===== src/rtl/score_pkg.sv =====
// Shared encodings and the note-slot record used by the score pixel generator.
package score_pkg;

  typedef enum logic [1:0] {
    PIX_NOTE   = 2'd0,
    PIX_STAFF  = 2'd1,
    PIX_CURSOR = 2'd2,
    PIX_BG     = 2'd3
  } pix_type_e;

  typedef enum logic [1:0] {
    INSTR_RED   = 2'd0,
    INSTR_GREEN = 2'd1,
    INSTR_BLUE  = 2'd2,
    INSTR_WHITE = 2'd3
  } instr_e;

  localparam int unsigned H_ACTIVE_DEF = 1280;
  localparam int unsigned V_ACTIVE_DEF = 720;

  typedef struct packed {
    logic       on;
    logic [3:0] pitch;
    logic [1:0] instr;
  } note_slot_t;

endpackage


===== src/rtl/note_store.sv =====
// Per-column note register array with a single write port, global clear and
// one registered read port.
module note_store
  import score_pkg::*;
#(
  parameter int unsigned NUM_SLOTS = 16,
  localparam int unsigned SLOT_W = $clog2(NUM_SLOTS)
) (
  input  logic              clk_in,
  input  logic              rst_in,
  input  logic              wr_en_in,
  input  logic [SLOT_W-1:0] wr_slot_in,
  input  logic              wr_on_in,
  input  logic [3:0]        wr_pitch_in,
  input  logic [1:0]        wr_instr_in,
  input  logic              clear_in,
  input  logic [SLOT_W-1:0] rd_slot_in,
  output logic              rd_on_out,
  output logic [3:0]        rd_pitch_out,
  output logic [1:0]        rd_instr_out
);

  note_slot_t [NUM_SLOTS-1:0] slots_d, slots_q;
  note_slot_t                 rd_d, rd_q;

  // Clear wins over a same-cycle write; only the on flags are dropped.
  always_comb begin
    slots_d = slots_q;
    if (clear_in) begin
      for (int unsigned i = 0; i < NUM_SLOTS; i++) begin
        slots_d[SLOT_W'(i)].on = 1'b0;
      end
    end else if (wr_en_in) begin
      slots_d[wr_slot_in] = '{on: wr_on_in, pitch: wr_pitch_in, instr: wr_instr_in};
    end
    rd_d = slots_q[rd_slot_in];
  end

  always_ff @(posedge clk_in or posedge rst_in) begin
    if (rst_in) begin
      slots_q <= '0;
      rd_q    <= '0;
    end else begin
      slots_q <= slots_d;
      rd_q    <= rd_d;
    end
  end

  assign rd_on_out    = rd_q.on;
  assign rd_pitch_out = rd_q.pitch;
  assign rd_instr_out = rd_q.instr;

endmodule


===== src/rtl/score_pixel_gen.sv =====
// Two-stage pixel classifier: staff lines, stored notes and a tempo-driven
// playback cursor; the note store is writable only during vertical blanking.
module score_pixel_gen
  import score_pkg::*;
#(
  parameter int unsigned NUM_SLOTS    = 16,
  parameter int unsigned NOTE_W       = 32,
  parameter int unsigned H_ACTIVE     = H_ACTIVE_DEF,
  parameter int unsigned V_ACTIVE     = V_ACTIVE_DEF,
  parameter int unsigned STAFF_TOP    = 200,
  parameter int unsigned LINE_SPACING = 16,
  parameter int unsigned NOTE_H       = 8,
  parameter int unsigned TEMPO_FRAMES = 30,
  localparam int unsigned SLOT_W = $clog2(NUM_SLOTS)
) (
  input  logic              clk_in,
  input  logic              rst_in,
  input  logic [10:0]       hcount_in,
  input  logic [9:0]        vcount_in,
  input  logic              wr_valid_in,
  output logic              wr_ready_out,
  input  logic [SLOT_W-1:0] wr_slot_in,
  input  logic [3:0]        wr_pitch_in,
  input  logic [1:0]        wr_instr_in,
  input  logic              wr_on_in,
  input  logic              clear_in,
  input  logic              pause_in,
  output logic [1:0]        pixel_type_out,
  output logic [1:0]        instrument_type_out,
  output logic              pixel_valid_out,
  output logic [SLOT_W-1:0] cursor_col_out
);

  localparam int unsigned OFF_W = $clog2(NOTE_W);
  localparam int unsigned CNT_W = $clog2(TEMPO_FRAMES + 1);

  localparam logic [10:0]        H_ACT     = 11'(H_ACTIVE);
  localparam logic [9:0]         V_ACT     = 10'(V_ACTIVE);
  localparam logic [10:0]        SPAN_X    = 11'(NUM_SLOTS * NOTE_W);
  localparam logic [9:0]         STAFF_Y0  = 10'(STAFF_TOP);
  localparam logic [9:0]         STAFF_Y1  = 10'(STAFF_TOP + 4 * LINE_SPACING);
  localparam logic [OFF_W-1:0]   OFF_LO    = OFF_W'(2);
  localparam logic [OFF_W-1:0]   OFF_HI    = OFF_W'(NOTE_W - 3);
  localparam logic signed [10:0] TOP_S     = 11'(STAFF_TOP);
  localparam logic signed [10:0] HALF_SP_S = 11'(LINE_SPACING / 2);
  localparam logic signed [10:0] HALF_NH_S = 11'(NOTE_H / 2);
  localparam logic [CNT_W-1:0]   CNT_LAST  = CNT_W'(TEMPO_FRAMES - 1);

  // Write port
  logic wr_ready_d, wr_ready_q;
  logic wr_en;

  always_comb begin
    wr_ready_d = (vcount_in >= V_ACT) && !clear_in;
    wr_en      = wr_valid_in && wr_ready_q;
  end

  // Frame tick and cursor
  logic              tick;
  logic [CNT_W-1:0]  cnt_d, cnt_q;
  logic [SLOT_W-1:0] cursor_d, cursor_q;

  always_comb begin
    tick     = (hcount_in == '0) && (vcount_in == V_ACT);
    cnt_d    = cnt_q;
    cursor_d = cursor_q;
    if (tick && !pause_in) begin
      if (cnt_q == CNT_LAST) begin
        cnt_d    = '0;
        cursor_d = cursor_q + SLOT_W'(1);
      end else begin
        cnt_d = cnt_q + CNT_W'(1);
      end
    end
  end

  // Stage 1: coordinates, active flag and cursor-column match; store read in parallel.
  logic [SLOT_W-1:0] slot_in;
  logic [10:0]       x_d, x_q;
  logic [9:0]        y_d, y_q;
  logic              act_d, act_q;
  logic              cur_hit_d, cur_hit_q;

  always_comb begin
    slot_in   = hcount_in[OFF_W +: SLOT_W];
    x_d       = hcount_in;
    y_d       = vcount_in;
    act_d     = (hcount_in < H_ACT) && (vcount_in < V_ACT);
    cur_hit_d = (slot_in == cursor_q);
  end

  logic       rd_on;
  logic [3:0] rd_pitch;
  logic [1:0] rd_instr;

  note_store #(
    .NUM_SLOTS(NUM_SLOTS)
  ) u_store (
    .clk_in      (clk_in),
    .rst_in      (rst_in),
    .wr_en_in    (wr_en),
    .wr_slot_in  (wr_slot_in),
    .wr_on_in    (wr_on_in),
    .wr_pitch_in (wr_pitch_in),
    .wr_instr_in (wr_instr_in),
    .clear_in    (clear_in),
    .rd_slot_in  (slot_in),
    .rd_on_out   (rd_on),
    .rd_pitch_out(rd_pitch),
    .rd_instr_out(rd_instr)
  );

  // Stage 2: classify
  logic [OFF_W-1:0]   off;
  logic               in_x, in_staff, on_line, note_hit;
  logic signed [10:0] note_dy;
  pix_type_e          pix_type_d, pix_type_q;
  logic [1:0]         instr_d, instr_q;
  logic               valid_d, valid_q;

  always_comb begin
    off      = x_q[OFF_W-1:0];
    in_x     = x_q < SPAN_X;
    in_staff = in_x && (y_q >= STAFF_Y0) && (y_q <= STAFF_Y1);
    on_line  = 1'b0;
    for (int unsigned k = 0; k < 5; k++) begin
      if (y_q == 10'(STAFF_TOP + k * LINE_SPACING)) on_line = 1'b1;
    end
    note_dy  = $signed({1'b0, y_q}) - (TOP_S + $signed({7'd0, rd_pitch}) * HALF_SP_S);
    note_hit = rd_on && in_x && (off >= OFF_LO) && (off <= OFF_HI) &&
               (note_dy > -HALF_NH_S) && (note_dy < HALF_NH_S);

    pix_type_d = PIX_BG;
    instr_d    = INSTR_RED;
    valid_d    = act_q;
    if (act_q) begin
      if (note_hit) begin
        pix_type_d = PIX_NOTE;
        instr_d    = rd_instr;
      end else if (cur_hit_q && (off < OFF_LO) && in_staff) begin
        pix_type_d = PIX_CURSOR;
      end else if (on_line && in_staff) begin
        pix_type_d = PIX_STAFF;
      end
    end
  end

  always_ff @(posedge clk_in or posedge rst_in) begin
    if (rst_in) begin
      wr_ready_q <= 1'b0;
      cnt_q      <= '0;
      cursor_q   <= '0;
      x_q        <= '0;
      y_q        <= '0;
      act_q      <= 1'b0;
      cur_hit_q  <= 1'b0;
      pix_type_q <= PIX_BG;
      instr_q    <= '0;
      valid_q    <= 1'b0;
    end else begin
      wr_ready_q <= wr_ready_d;
      cnt_q      <= cnt_d;
      cursor_q   <= cursor_d;
      x_q        <= x_d;
      y_q        <= y_d;
      act_q      <= act_d;
      cur_hit_q  <= cur_hit_d;
      pix_type_q <= pix_type_d;
      instr_q    <= instr_d;
      valid_q    <= valid_d;
    end
  end

  assign wr_ready_out        = wr_ready_q;
  assign cursor_col_out      = cursor_q;
  assign pixel_type_out      = pix_type_q;
  assign instrument_type_out = instr_q;
  assign pixel_valid_out     = valid_q;

endmodule


===== config.mk =====
export PLATFORM = asap7
export DESIGN_NAME = score_pixel_gen
export DESIGN_NICKNAME = d
export VERILOG_FILES = /design/src/rtl/score_pkg.sv /design/src/rtl/note_store.sv /design/src/rtl/score_pixel_gen.sv
export SDC_FILE = /design/constraint.sdc
export NUM_CORES = 1
export LEC_CHECK = 0
export CAP_MARGIN = 20
export CELL_PAD_IN_SITES_DETAIL_PLACEMENT = 0
export CELL_PAD_IN_SITES_GLOBAL_PLACEMENT = 1
export CORE_UTILIZATION = 45
export CORNER = BC
export CTS_CLUSTER_SIZE = 14
export DETAILED_ROUTE_END_ITERATION = 10
export DONT_BUFFER_PORTS = 1
export PLACE_DENSITY_LB_ADDON = 0.3
export SLEW_MARGIN = 0
export SYNTH_ARGS = -nofsm -noshare
export SYNTH_HDL_FRONTEND = slang
export SYNTH_SLANG_ARGS = --single-unit

===== constraint.sdc =====
# times in ps, capacitances in fF
create_clock -name clk_in -period 1495 [get_ports clk_in]
set_clock_uncertainty 15 [all_clocks]
set_input_delay 448.5 -clock clk_in [delete_from_list [all_inputs] [get_ports clk_in]]
set_output_delay 448.5 -clock clk_in [all_outputs]
set_load 0.5 [all_outputs]

# Word-level counts from Yosys, hierarchy flattened
# Cells that the tools add are included.
[word_totals]
regBits = 157
in_bits = 37
[classes]
addsub = 4
n_lt_le_gt_ge = 14
eq_ne = 8
muxes = 34
bitwise_logic = 1
n_reduce_logical = 22
[op_table]
columns = ["op", "count"]
rows = [
  ["$bwmux W112", 1],
  ["$mux W112", 1],
  ["$eq A10 B8 Y1 const B", 4],
  ["$bmux W7 S4", 1],
  ["$demux W7 S4", 1],
  ["$mux W1", 21],
  ["$logic_and A1 B1 Y1", 16],
  ["$mux W7", 2],
  ["$mux W2", 6],
  ["$gt A11 B3 Y1 const B", 1],
  ["$logic_not A11 Y1", 1],
  ["$lt A11 B10 Y1 const B", 1],
  ["$lt A11 B11 Y1 const B", 1],
  ["$lt A11 B4 Y1 const B", 1],
  ["$sub A10 B9 Y11", 1],
  ["$eq A10 B10 Y1 const B", 1],
  ["$eq A10 B9 Y1 const B", 1],
  ["$ge A10 B10 Y1 const B", 1],
  ["$ge A10 B8 Y1 const B", 1],
  ["$le A10 B9 Y1 const B", 1],
  ["$lt A10 B10 Y1 const B", 1],
  ["$lt A4 B5 Y1 const B", 2],
  ["$add A8 B7 Y9 const A", 1],
  ["$add A5 B1 Y5 const B", 1],
  ["12 further kinds", 14],
]

# Logic depth before layout (Yosys ltp)
# Gate-level depths: netlist of the first run.
[logic_depth]
word_depth = 11
mapped_depth = 9

# Cells and area by module
# From an unflattened synthesis of the first run, not the netlist that was laid out.
[hier_totals]
cells_unflattened = 853
hier_area_um2 = 121.364
[by_module_without_submodules]
columns = ["mod", "n_inst", "cells_each", "area_per_inst_um2"]
rows = [
  ["note_store", 1, 666, 93.662],
  ["score_pixel_gen", 1, 187, 27.702],
]

# Worst setup path after synthesis of the first run
# No wires, ideal clock.
[synth_timing]
path_type = "input to register"
start = "in pause_in"
end = "reg cursor_q[3], in the netlist cursor_col_out[3]"
setup_time_ps = 15.2
arrival_ps = 638.7
path_slack_ps = 826.1
stages = 7
path_buffers = 0
cell_sequence = "OR4x1 -> OR5x1 -> OR3x1 -> OR2x2 -> OR5x1 -> OR4x1 -> XNOR2x1"
[synth_between]
elab_chain_len = 3
[synth_lines]
columns = ["element", "line_no", "rtl"]
rows = [
  ["from (decl)", "score_pixel_gen.sv:27", "input logic pause_in,"],
  ["$logic_not A1 Y1", "score_pixel_gen.sv:67", "if (tick && !pause_in) begin"],
  ["$logic_and A1 B1 Y1", "score_pixel_gen.sv:67", ""],
  ["$reduce_and A2 Y1 (no source line)", "--", ""],
  ["to (signal assigned)", "score_pixel_gen.sv:163", "cursor_q <= cursor_d;"],
  ["to (decl)", "score_pixel_gen.sv:61", "logic [SLOT_W-1:0] cursor_d, cursor_q;"],
]
# Every way passes these cells.
# A chain may end at the register's enable or synchronous reset.

# Worst setup path after layout of the first run
[layout_timing]
start = "in vcount_in[0]"
end = "reg cursor_q[3], in the netlist cursor_col_out[3]"
[layout_between]
elab_chain_len = 4
[layout_lines]
columns = ["element", "line_no", "rtl"]
rows = [
  ["from (decl)", "score_pixel_gen.sv:19", "input logic [9:0] vcount_in,"],
  ["$eq A10 B10 Y1", "score_pixel_gen.sv:64", "tick = (hcount_in == '0) && (vcount_in == V_ACT);"],
  ["$logic_and A1 B1 Y1", "score_pixel_gen.sv:64", ""],
  ["$logic_and A1 B1 Y1", "score_pixel_gen.sv:67", ""],
  ["$reduce_and A2 Y1 (no source line)", "--", ""],
]
# Every way passes these cells.

==> results of run 1 <==
==> placed cells by master (no fill, tap or decap), drive strengths merged, types with 2 or more instances in the layout <==
cell type | Yosys | final
AND3 | 22 | 22
AO221 | 2 | 2
NOR2 | 6 | 6
AND4 | 4 | 4
OA21 | 112 | 112
CKINVDC | 0 | 5
AND2 | 8 | 8
OR2 | 17 | 17
OR5 | 6 | 6
XNOR2 | 10 | 10
OR3 | 46 | 46
AO21 | 27 | 27
AO211 | 2 | 2
OR4 | 14 | 14
XOR2 | 8 | 8
NAND2 | 164 | 164
DFFASRHQN | 152 | 152
INV | 86 | 94
AOI21 | 2 | 2
TIEHI | 1 | 152
BUF | 57 | 20
OAI21 | 23 | 23
OA211 | 60 | 60
==> synthesized netlist by cell type <==
| master | instances | area share |
|---|---|---|
| FAx1 | 1 | 0.0017 |
| OR5x1 | 6 | 0.0058 |
| AND4x1 | 4 | 0.0034 |
| NAND2x1 | 164 | 0.12 |
| OR3x1 | 46 | 0.034 |
| TIEHIx1 | 1 | 0.00037 |
| NOR2x1 | 6 | 0.0044 |
| AOI21x1 | 2 | 0.0019 |
| AND2x2 | 8 | 0.0058 |
| OA22x2 | 1 | 0.0012 |
| NAND3x1 | 1 | 0.0013 |
| OA33x2 | 1 | 0.0012 |
| AO21x1 | 27 | 0.020 |
| INVx1 | 86 | 0.031 |
| OA211x2 | 60 | 0.058 |
| XOR2x2 | 8 | 0.011 |
| AO221x1 | 2 | 0.0024 |
| OA31x2 | 1 | 0.0018 |
| OR2x2 | 17 | 0.012 |
| OR4x1 | 14 | 0.012 |
| AO211x2 | 2 | 0.0039 |
| OAI21x1 | 23 | 0.022 |
| AO222x2 | 1 | 0.0015 |
| AOI211x1 | 1 | 0.0015 |
| AND5x1 | 1 | 0.00097 |
| BUFx2 | 57 | 0.035 |
| XNOR2x2 | 9 | 0.012 |
| AND3x1 | 22 | 0.016 |
| OA21x2 | 112 | 0.095 |
| XNOR2x1 | 1 | 0.0015 |
| DFFASRHQNx1 | 152 | 0.48 |
==> per-layer routing <==
metal / share of wire / vias to the layer above / GRT usage
M5: 0.016 / 0 / 0.0187
M4: 0.087 / 40 / 0.0235
M7: 0 / - / 0
M2: 0.41 / 4415 / 0.214
M1: - / 2884 / -
M6: 0 / 0 / 0
M3: 0.49 / 380 / 0.170
==> final cells by class <==
class                   count  area, um^2
clock buffers              19        3.83
clock inverters            13        2.54
fillers                  1402         131
inverters                  86        3.79
multi-input cells         541        54.3
flip-flops and latches    152        57.6
well taps                 120        3.50
tie cells                 152        6.65
repair buffers              1       0.146
==> worst register-to-register path, delay by kind of cell (launching register included) <==
kind            cells  stage delay, ps
compound gates      3              77
fa+ha+maj           1              81
simple gates        1              16
buf+inv             2              43
xor+xnor            1              26
flops               1              54
==> registers in the layout (all words and copies together), names as in the netlist <==
signal	count
pixel_valid_out	1
u_store.rd_pitch_out	4
y_q	10
cursor_col_out	4
pixel_type_out	2
x_q	6
cnt_q	5
act_q	1
u_store.slots_q	112
cur_hit_q	1
wr_ready_out	1
u_store.rd_instr_out	2
u_store.rd_on_out	1
instrument_type_out	2
==> cells by family (layout without fill, tap and decap cells) <==
| group | Yosys count | after routing | share of synthesized area |
|---|---|---|---|
| AO/OA/AOI/OAI | 233 | 233 | 0.211 |
| XOR/XNOR | 18 | 18 | 0.0242 |
| adder cells (fa/ha/maj) | 1 | 1 | 0.00170 |
| other | 1 | 152 | 0.000365 |
| flip-flops | 152 | 152 | 0.481 |
| AND/OR/NAND/NOR | 289 | 289 | 0.215 |
| buffers and inverters | 143 | 119 | 0.0661 |
==> through the flow <==
step,instances,power (mW),setup slack (ps)
after floorplan,988,0.193,636
after global placement,1052,0.191,819
after CTS,1084,0.342,880
after global routing,1084,0.349,876
final,1084,0.341,878
after detailed placement,1052,0.191,818
==> power by group through the flow <==
stage | clock network [mW] | logic, mW | registers [mW]
floorplan | 0 | 0.0476 | 0.146
global placement | 0 | 0.0454 | 0.145
detailed placement | 0 | 0.0456 | 0.145
CTS | 0.154 | 0.0458 | 0.142
global route | 0.158 | 0.0484 | 0.143
finish | 0.153 | 0.0459 | 0.142
==> worst paths after layout <==
kind / to / slack, ps / cells after the start
worst max-delay path: cursor_col_out[3] / 878 / 7
worst min-delay path: pixel_valid_out / 18 / 1
worst max register to register: pixel_type_out[1] / 1169 / 8
worst min register to register: pixel_valid_out / 18 / 1
max in group asynchronous: pixel_type_out[1] / 965 / 2
min in group asynchronous: cnt_q[4] / 366 / 1
==> results.cfg, run 1 <==
[status]
status = complete, no violations

[timing]
worstMarginPinSlew_ps = 246
holdWs_ps = 17.9
slew_viol_final = 0
hold_viol_final = 0
rsz0062_at_grt = no
relSlewSlack = 0.232
period_minus_slack_ps = 617
finalSetupViolations = 0
fin_crit_sh = 0.413
max_freq_ghz = 1.62
tns_ps = 0

[global_routing]
grt_pass1_vias = 6873
grt_max_degree = 119
grt_first_pass_wirelength_mm = 3.72
overflow = 0
grtUsageTotal = 0.0866

[die]
start_util = 0.455
die_y_um = 18.3
rows = 60
io_pins = 47
core_area_um2 = 263
die_x_um = 18.3
die-area_um2 = 336

[drt]
wire_per_inst_um = 2.19
drc = 0
routed_wl_mm = 2.37
drt_iter0_drc = 172
antenna_left = 0
num_vias = 7719
wl_m2_um = 971
via_per_inst = 7.12
wl_m3_mm = 1.15
drt_first_pass_iters = 3
wl_m4_um = 206

[pwr]
power_density_mw_per_mm2 = 2580
power.share.clock = 0.448
p_int_uw = 239
pwr-share-seq = 0.417
p_sw_uw = 102
p_leak_nw = 70.4
swShare = 0.298
ir_worst_vdd_mv = 1.02
comb_power_share = 0.135

[flow_run]
cap_violations = 0

[placement]
dp_hpwl_mm = 1.55
placed_cell_area_um2 = 126
gp_congestion = 0.536
portBuffers = 0

[cells_and_area]
area_delta_synth_final_pct = 10.4
layout-drive-gt1-share = 0.263
final_area_um2 = 132
final_nets = 989
antennaDiodeCount = 0
post-route-util = 0.503

[setup_path]
cp_top_family = simple AND/OR/NAND/NOR gates
start_kind = primary input
critPathRequiredTime_ps = 1525
r2r-start = u_store.rd_pitch_out[3]
crit_fanout = 5
cp.arrival_ps = 647
cp_slowest_cell = OR5x1
path_cells = OR4x1 -> OR5x1 -> OR3x1 -> OR2x2 -> OR5x1 -> OR4x1 -> XNOR2x1
path_buf_inv = 0
worstSetupPathType = in -> reg
crit_path_end_kind = register
slowest_delay_ps = 45
worstSetupStartpoint = vcount_in[0]

[clocking]
cts.path.max_buffers = 2
htree_num_levels = 4
post-cts-setup-buffers = 0
cts_buffers = 17
cts_sinks = 152
ctsResizeCount = 0
hold_buffers = 0
clk_pin_slew_worst_paths_ps = 14
clk_latency_ps = 64
cts_tree = built
root_buffer = BUFx4

[yosys]
postSynthAreaPerCell_um2 = 0.143
synth_cell_types = 31
syn_inst = 837
seq_area_frac_synth = 0.481
ys_ff_latch = 152
ys_warn_count = 1
synth_area_um2 = 120

[min_path]
min_from = act_q
hp-class = reg -> reg
No activity file was read; power rests on OpenSTA's default activity.
==> run 2, diff against run 1 <==
Clock period 1495 ps to 505 ps, I/O delays scaled along.
==> results.cfg, run 2 (synthesis gave the netlist of run 1 again) <==
[placement]
place_ws_ps = 124
dp_hpwl_mm = 1.57
portBuffers = 0
gp_congestion = 0.529

[timing]
worstMarginPinSlew_ps = 254
period_minus_slack_ps = 333
max_freq_ghz = 3.01
tns_ps = 0
finalSetupViolations = 0
relSlewSlack = 0.207
slew_viol_final = 0
setup_ws_ps = 172
rsz0062_at_grt = no
hold_viol_final = 0
fin_crit_sh = 0.659

[setup_path]
start_kind = primary input
r2r_end = pixel_type_out[0]
crit_fanout = 94
critPathRequiredTime_ps = 543
slowest_delay_ps = 46
cp_slowest_cell = OA211x2
r2r_cells = 8
cp.arrival_ps = 371
crit_path_end_kind = register
r2r-start = u_store.rd_pitch_out[3]
worstSetupPathType = in -> reg
worst-r2r-setup-slack_ps = 179
crit_top_cell = AO21x1
path_cells = INVx1 -> OA211x2 -> AO21x1 -> AO21x1 -> AO21x1

[drt]
drc = 0
drt_first_pass_iters = 4
via_per_inst = 7.22
drt_iter0_drc = 138
routed_wl_mm = 2.38
wire_per_inst_um = 2.19
antenna_left = 0
num_vias = 7831

[clocking]
post-cts-setup-buffers = 0
cts_buffers = 17
clk_pin_slew_worst_paths_ps = 13
cts_sinks = 152
htree_num_levels = 4
cts.path.max_buffers = 2
clk_latency_ps = 64
root_buffer = BUFx4
hold_buffers = 0
ctsResizeCount = 0
cts_tree = built

[cells_and_area]
regMostFlops = u_store.slots_q
layout_commonest_cell = NAND2x1
fill_cells = 1380
layout-drive-gt1-share = 0.263
area_delta_synth_final_pct = 9.71
final_cell_mix = NAND2x1 (164), DFFASRHQNx1 (152), TIEHIx1 (152)
reg_top3 = u_store.slots_q x112, y_q x10, x_q x6
antennaDiodeCount = 0
largest_reg_flops = 112
final_nets = 990

[global_routing]
grt_max_degree = 95
grt_pass1_vias = 6921
overflow = 0
grt_first_pass_wirelength_mm = 3.74
grtUsageTotal = 0.0869

[min_path]
min_from = act_q
holdPathStages = 1
hp-class = reg -> reg
holdPathEnd = pixel_valid_out

[status]
status = complete, no violations

[die]
rows = 60
die-area_um2 = 336
io_pins = 47
die_y_um = 18.3
core_area_um2 = 263
start_util = 0.455
die_x_um = 18.3

[pwr]
p_leak_nw = 70.2
ir_worst_vdd_mv = 3.33
power_density_mw_per_mm2 = 7460

[flow_run]
cap_violations = 0
run 2: changes by cell type in the layout (fill, tap and decap cells not counted):
cell          delta
BUFx2            +1
INVx3            +2
INVx4            +3
INVx5            -4
BUFx6f           +1
CKINVDCx6p67     -4
CKINVDCx5p33     +1
run 2: where the power goes:
group | internal [mW] | total, mW | switching, mW
registers | 0.400 | 0.420 | 0.0208
logic | 0.0718 | 0.137 | 0.0650
clock network | 0.231 | 0.423 | 0.192
run 2: worst max-delay path by stage:
stage / cells past startpoint / end / slack (ps) / start
after floorplan: 7 / cursor_col_out[3] / 133 / pause_in
after global placement: 7 / cursor_col_out[3] / 126 / pause_in
after detailed placement: 7 / cursor_col_out[3] / 124 / pause_in
after CTS: 8 / pixel_type_out[0] / 181 / u_store.rd_pitch_out[3]
after global routing: 8 / pixel_type_out[0] / 168 / u_store.rd_pitch_out[3]
final: 5 / u_store.rd_instr_out[0] / 172 / hcount_in[5]
run 2: per-layer routing:
layer  vias to the layer above  GRT usage  wire [um]
M6                           0          0          0
M2                        4509      0.219        959
M7                           -          0          0
M3                         401      0.167       1150
M1                        2885          -          -
M5                           0     0.0172         35
M4                          36     0.0250        228
run 2: area by class of cell:
cell class | instances | area [um^2] | area share
tie cells | 152 | 6.65 | 0.0506
well taps | 120 | 3.50 | 0.0266
clock buffers | 20 | 3.91 | 0.0297
clock inverters | 11 | 1.46 | 0.0111
multi-input cells | 541 | 54.3 | 0.413
inverters | 86 | 3.79 | 0.0288
repair buffers | 2 | 0.292 | 0.00222
flip-flops and latches | 152 | 57.6 | 0.438
run 2: critical path, delay by kind of cell:
kind | cells | cell delay (ps)
AOI/OAI and AO/OA | 4 | 100
buffers and inverters | 1 | 45
run 2: stage by stage:
| step | power [mW] | cell area (um^2) | util | hold slack, ps | instances |
|---|---|---|---|---|---|
| 6_report | 0.981 | 131 | 0.499 | 17.6 | 1084 |
| 5_1_grt | 1.01 | 131 | 0.499 | 19.9 | 1084 |
| 4_1_cts | 0.984 | 131 | 0.499 | 18.5 | 1084 |
| 3_5_place_dp | 0.565 | 126 | 0.479 | 18.8 | 1053 |
| 3_3_place_gp | 0.564 | 126 | 0.479 | 18.2 | 1053 |
| 2_1_floorplan | 0.569 | 126 | - | 17.6 | 988 |
==> run 3, diff against run 2 <==
Clock period 505 ps to 300 ps, I/O delays scaled along.
==> results.cfg, run 3 (synthesis gave the netlist of run 1 again) <==
[status]
status = complete, no violations

[clocking]
cts_tree = built
cts_sinks = 152
htree_num_levels = 4
cts.path.max_buffers = 2
root_buffer = BUFx4
cts_buffers = 17
clk_pin_slew_worst_paths_ps = 12
clk_latency_ps = 64

[timing]
hold_viol_final = 0
worstMarginPinSlew_ps = 145
rsz0062_at_grt = no
slew_viol_final = 0
fin_crit_sh = 0.937
tns_ps = 0
relSlewSlack = 0.546
max_freq_ghz = 3.56
period_minus_slack_ps = 281
finalSetupViolations = 0
setup_ws_ps = 18.9

[pwr]
p_sw_uw = 475
power_density_mw_per_mm2 = 12300
swShare = 0.288
p_int_mw = 1.17
power.share.clock = 0.424
ir_worst_vdd_mv = 7.08
p_leak_nw = 72.7
comb_power_share = 0.147
pwr-share-seq = 0.428

[placement]
portBuffers = 0
place_ws_ps = 5.25
gp_congestion = 0.531
dp_hpwl_mm = 1.62

[setup_path]
crit_fanout = 5
crit_path_end_kind = register
cp_slowest_cell = DFFASRHQNx1
critPathRequiredTime_ps = 332
crit_top_cell = INVx1
path_cells = INVx1 -> AND2x2 -> FAx1 -> BUFx3 -> INVx1 -> AO221x1 -> NAND2x1 -> XOR2x2 -> OA33x2 -> OA21x2
worstSetupPathType = reg -> reg
slowest_delay_ps = 49
start_kind = register
cp.arrival_ps = 313

[flow_run]
cap_violations = 0

[cells_and_area]
final_cell_mix = NAND2x1 (164), DFFASRHQNx1 (152), TIEHIx1 (152)
reg_top3 = u_store.slots_q x112, y_q x10, x_q x6
final_nets = 1022
regMostFlops = u_store.slots_q
multiInputGateArea_um2 = 54.3
antennaDiodeCount = 0
fill_cells = 1385
area_delta_synth_final_pct = 11.8
seqCellArea_um2 = 57.6
largest_reg_flops = 112
layout_commonest_cell = NAND2x1
layout-drive-gt1-share = 0.288

[drt]
via_per_inst = 7.12
drt_iter0_drc = 153
antenna_left = 0
num_vias = 7951
routed_wl_mm = 2.44
wire_per_inst_um = 2.18
drc = 0
drt_first_pass_iters = 4

[die]
die_y_um = 18.3
die-area_um2 = 336
start_util = 0.455
core_area_um2 = 263
io_pins = 47
die_x_um = 18.3
rows = 60

[global_routing]
grt_first_pass_wirelength_mm = 3.81
grtUsageTotal = 0.0887
grt_max_degree = 95
grt_pass1_vias = 6947
overflow = 0

[min_path]
hp-class = in -> reg
run 3: changes by cell type in the layout (fill, tap and decap cells not counted), sizes merged:
cell / delta
INV: +2
CKINVDC: -1
BUF: +32
run 3: path summary, 6_finish.rpt:
kind,startpoint,slack [ps],endpoint,cells after the start
max reg2reg,u_store.rd_pitch_out[2],19,pixel_type_out[0],10
min in group asynchronous,rst_in,12,cnt_q[2],1
max in group asynchronous,rst_in,179,u_store.slots_q[63],2
max,u_store.rd_pitch_out[2],19,pixel_type_out[0],10
min reg2reg,u_store.rd_instr_out[0],19,instrument_type_out[0],1
min,vcount_in[1],12,y_q[1],1
run 3: power by group through the flow:
stage | combinational (mW) | clock, mW | sequential [mW]
CTS | 0.242 | 0.704 | 0.706
detailed placement | 0.237 | 0 | 0.720
floorplan | 0.237 | 0 | 0.719
global placement | 0.236 | 0 | 0.720
finish | 0.243 | 0.699 | 0.706
global route | 0.255 | 0.725 | 0.708
run 3: area by class of cell:
type,instances,share of cell area
Timing Repair Buffer,34,0.0235
Clock inverter,12,0.00968
Tie cell,152,0.0496
Inverter,86,0.0283
Clock buffer,20,0.0280
Multi-Input combinational cell,541,0.405
Sequential cell,152,0.430
Tap cell,120,0.0261
run 3: metrics by stage:
step | cells | hold slack [ps] | instance area [um^2] | power (mW) | util
floorplan | 988 | 17.6 | 126 | 0.956 | -
global placement | 1069 | 19.2 | 128 | 0.956 | 0.485
detailed placement | 1069 | 19.3 | 128 | 0.956 | 0.485
CTS | 1117 | 8.99 | 134 | 1.65 | 0.509
global route | 1117 | 7.39 | 134 | 1.69 | 0.509
finish | 1117 | 11.8 | 134 | 1.65 | 0.509
run 3: metal layers:
| layer | global-route usage | wire (um) |
|---|---|---|
| M2 | 0.223 | 991 |
| M3 | 0.173 | 1210 |
| M4 | 0.0221 | 206 |
| M5 | 0.0189 | 36 |
| M6 | 0 | 0 |
| M7 | 0 | 0 |
run 3: worst max-delay path, delay by kind of cell (launching register included):
family,cells,cell delay [ps]
simple gates,2,33
compound gates,3,71
buf+inv,3,43
fa+ha+maj,1,29
flops,1,49
xor+xnor,1,26
run 3: what timing repair did:
action                    CTS  global route
resized for setup           0             0
hold buffers               16             0
hold endpoints to repair   16             0
setup buffers               0             0
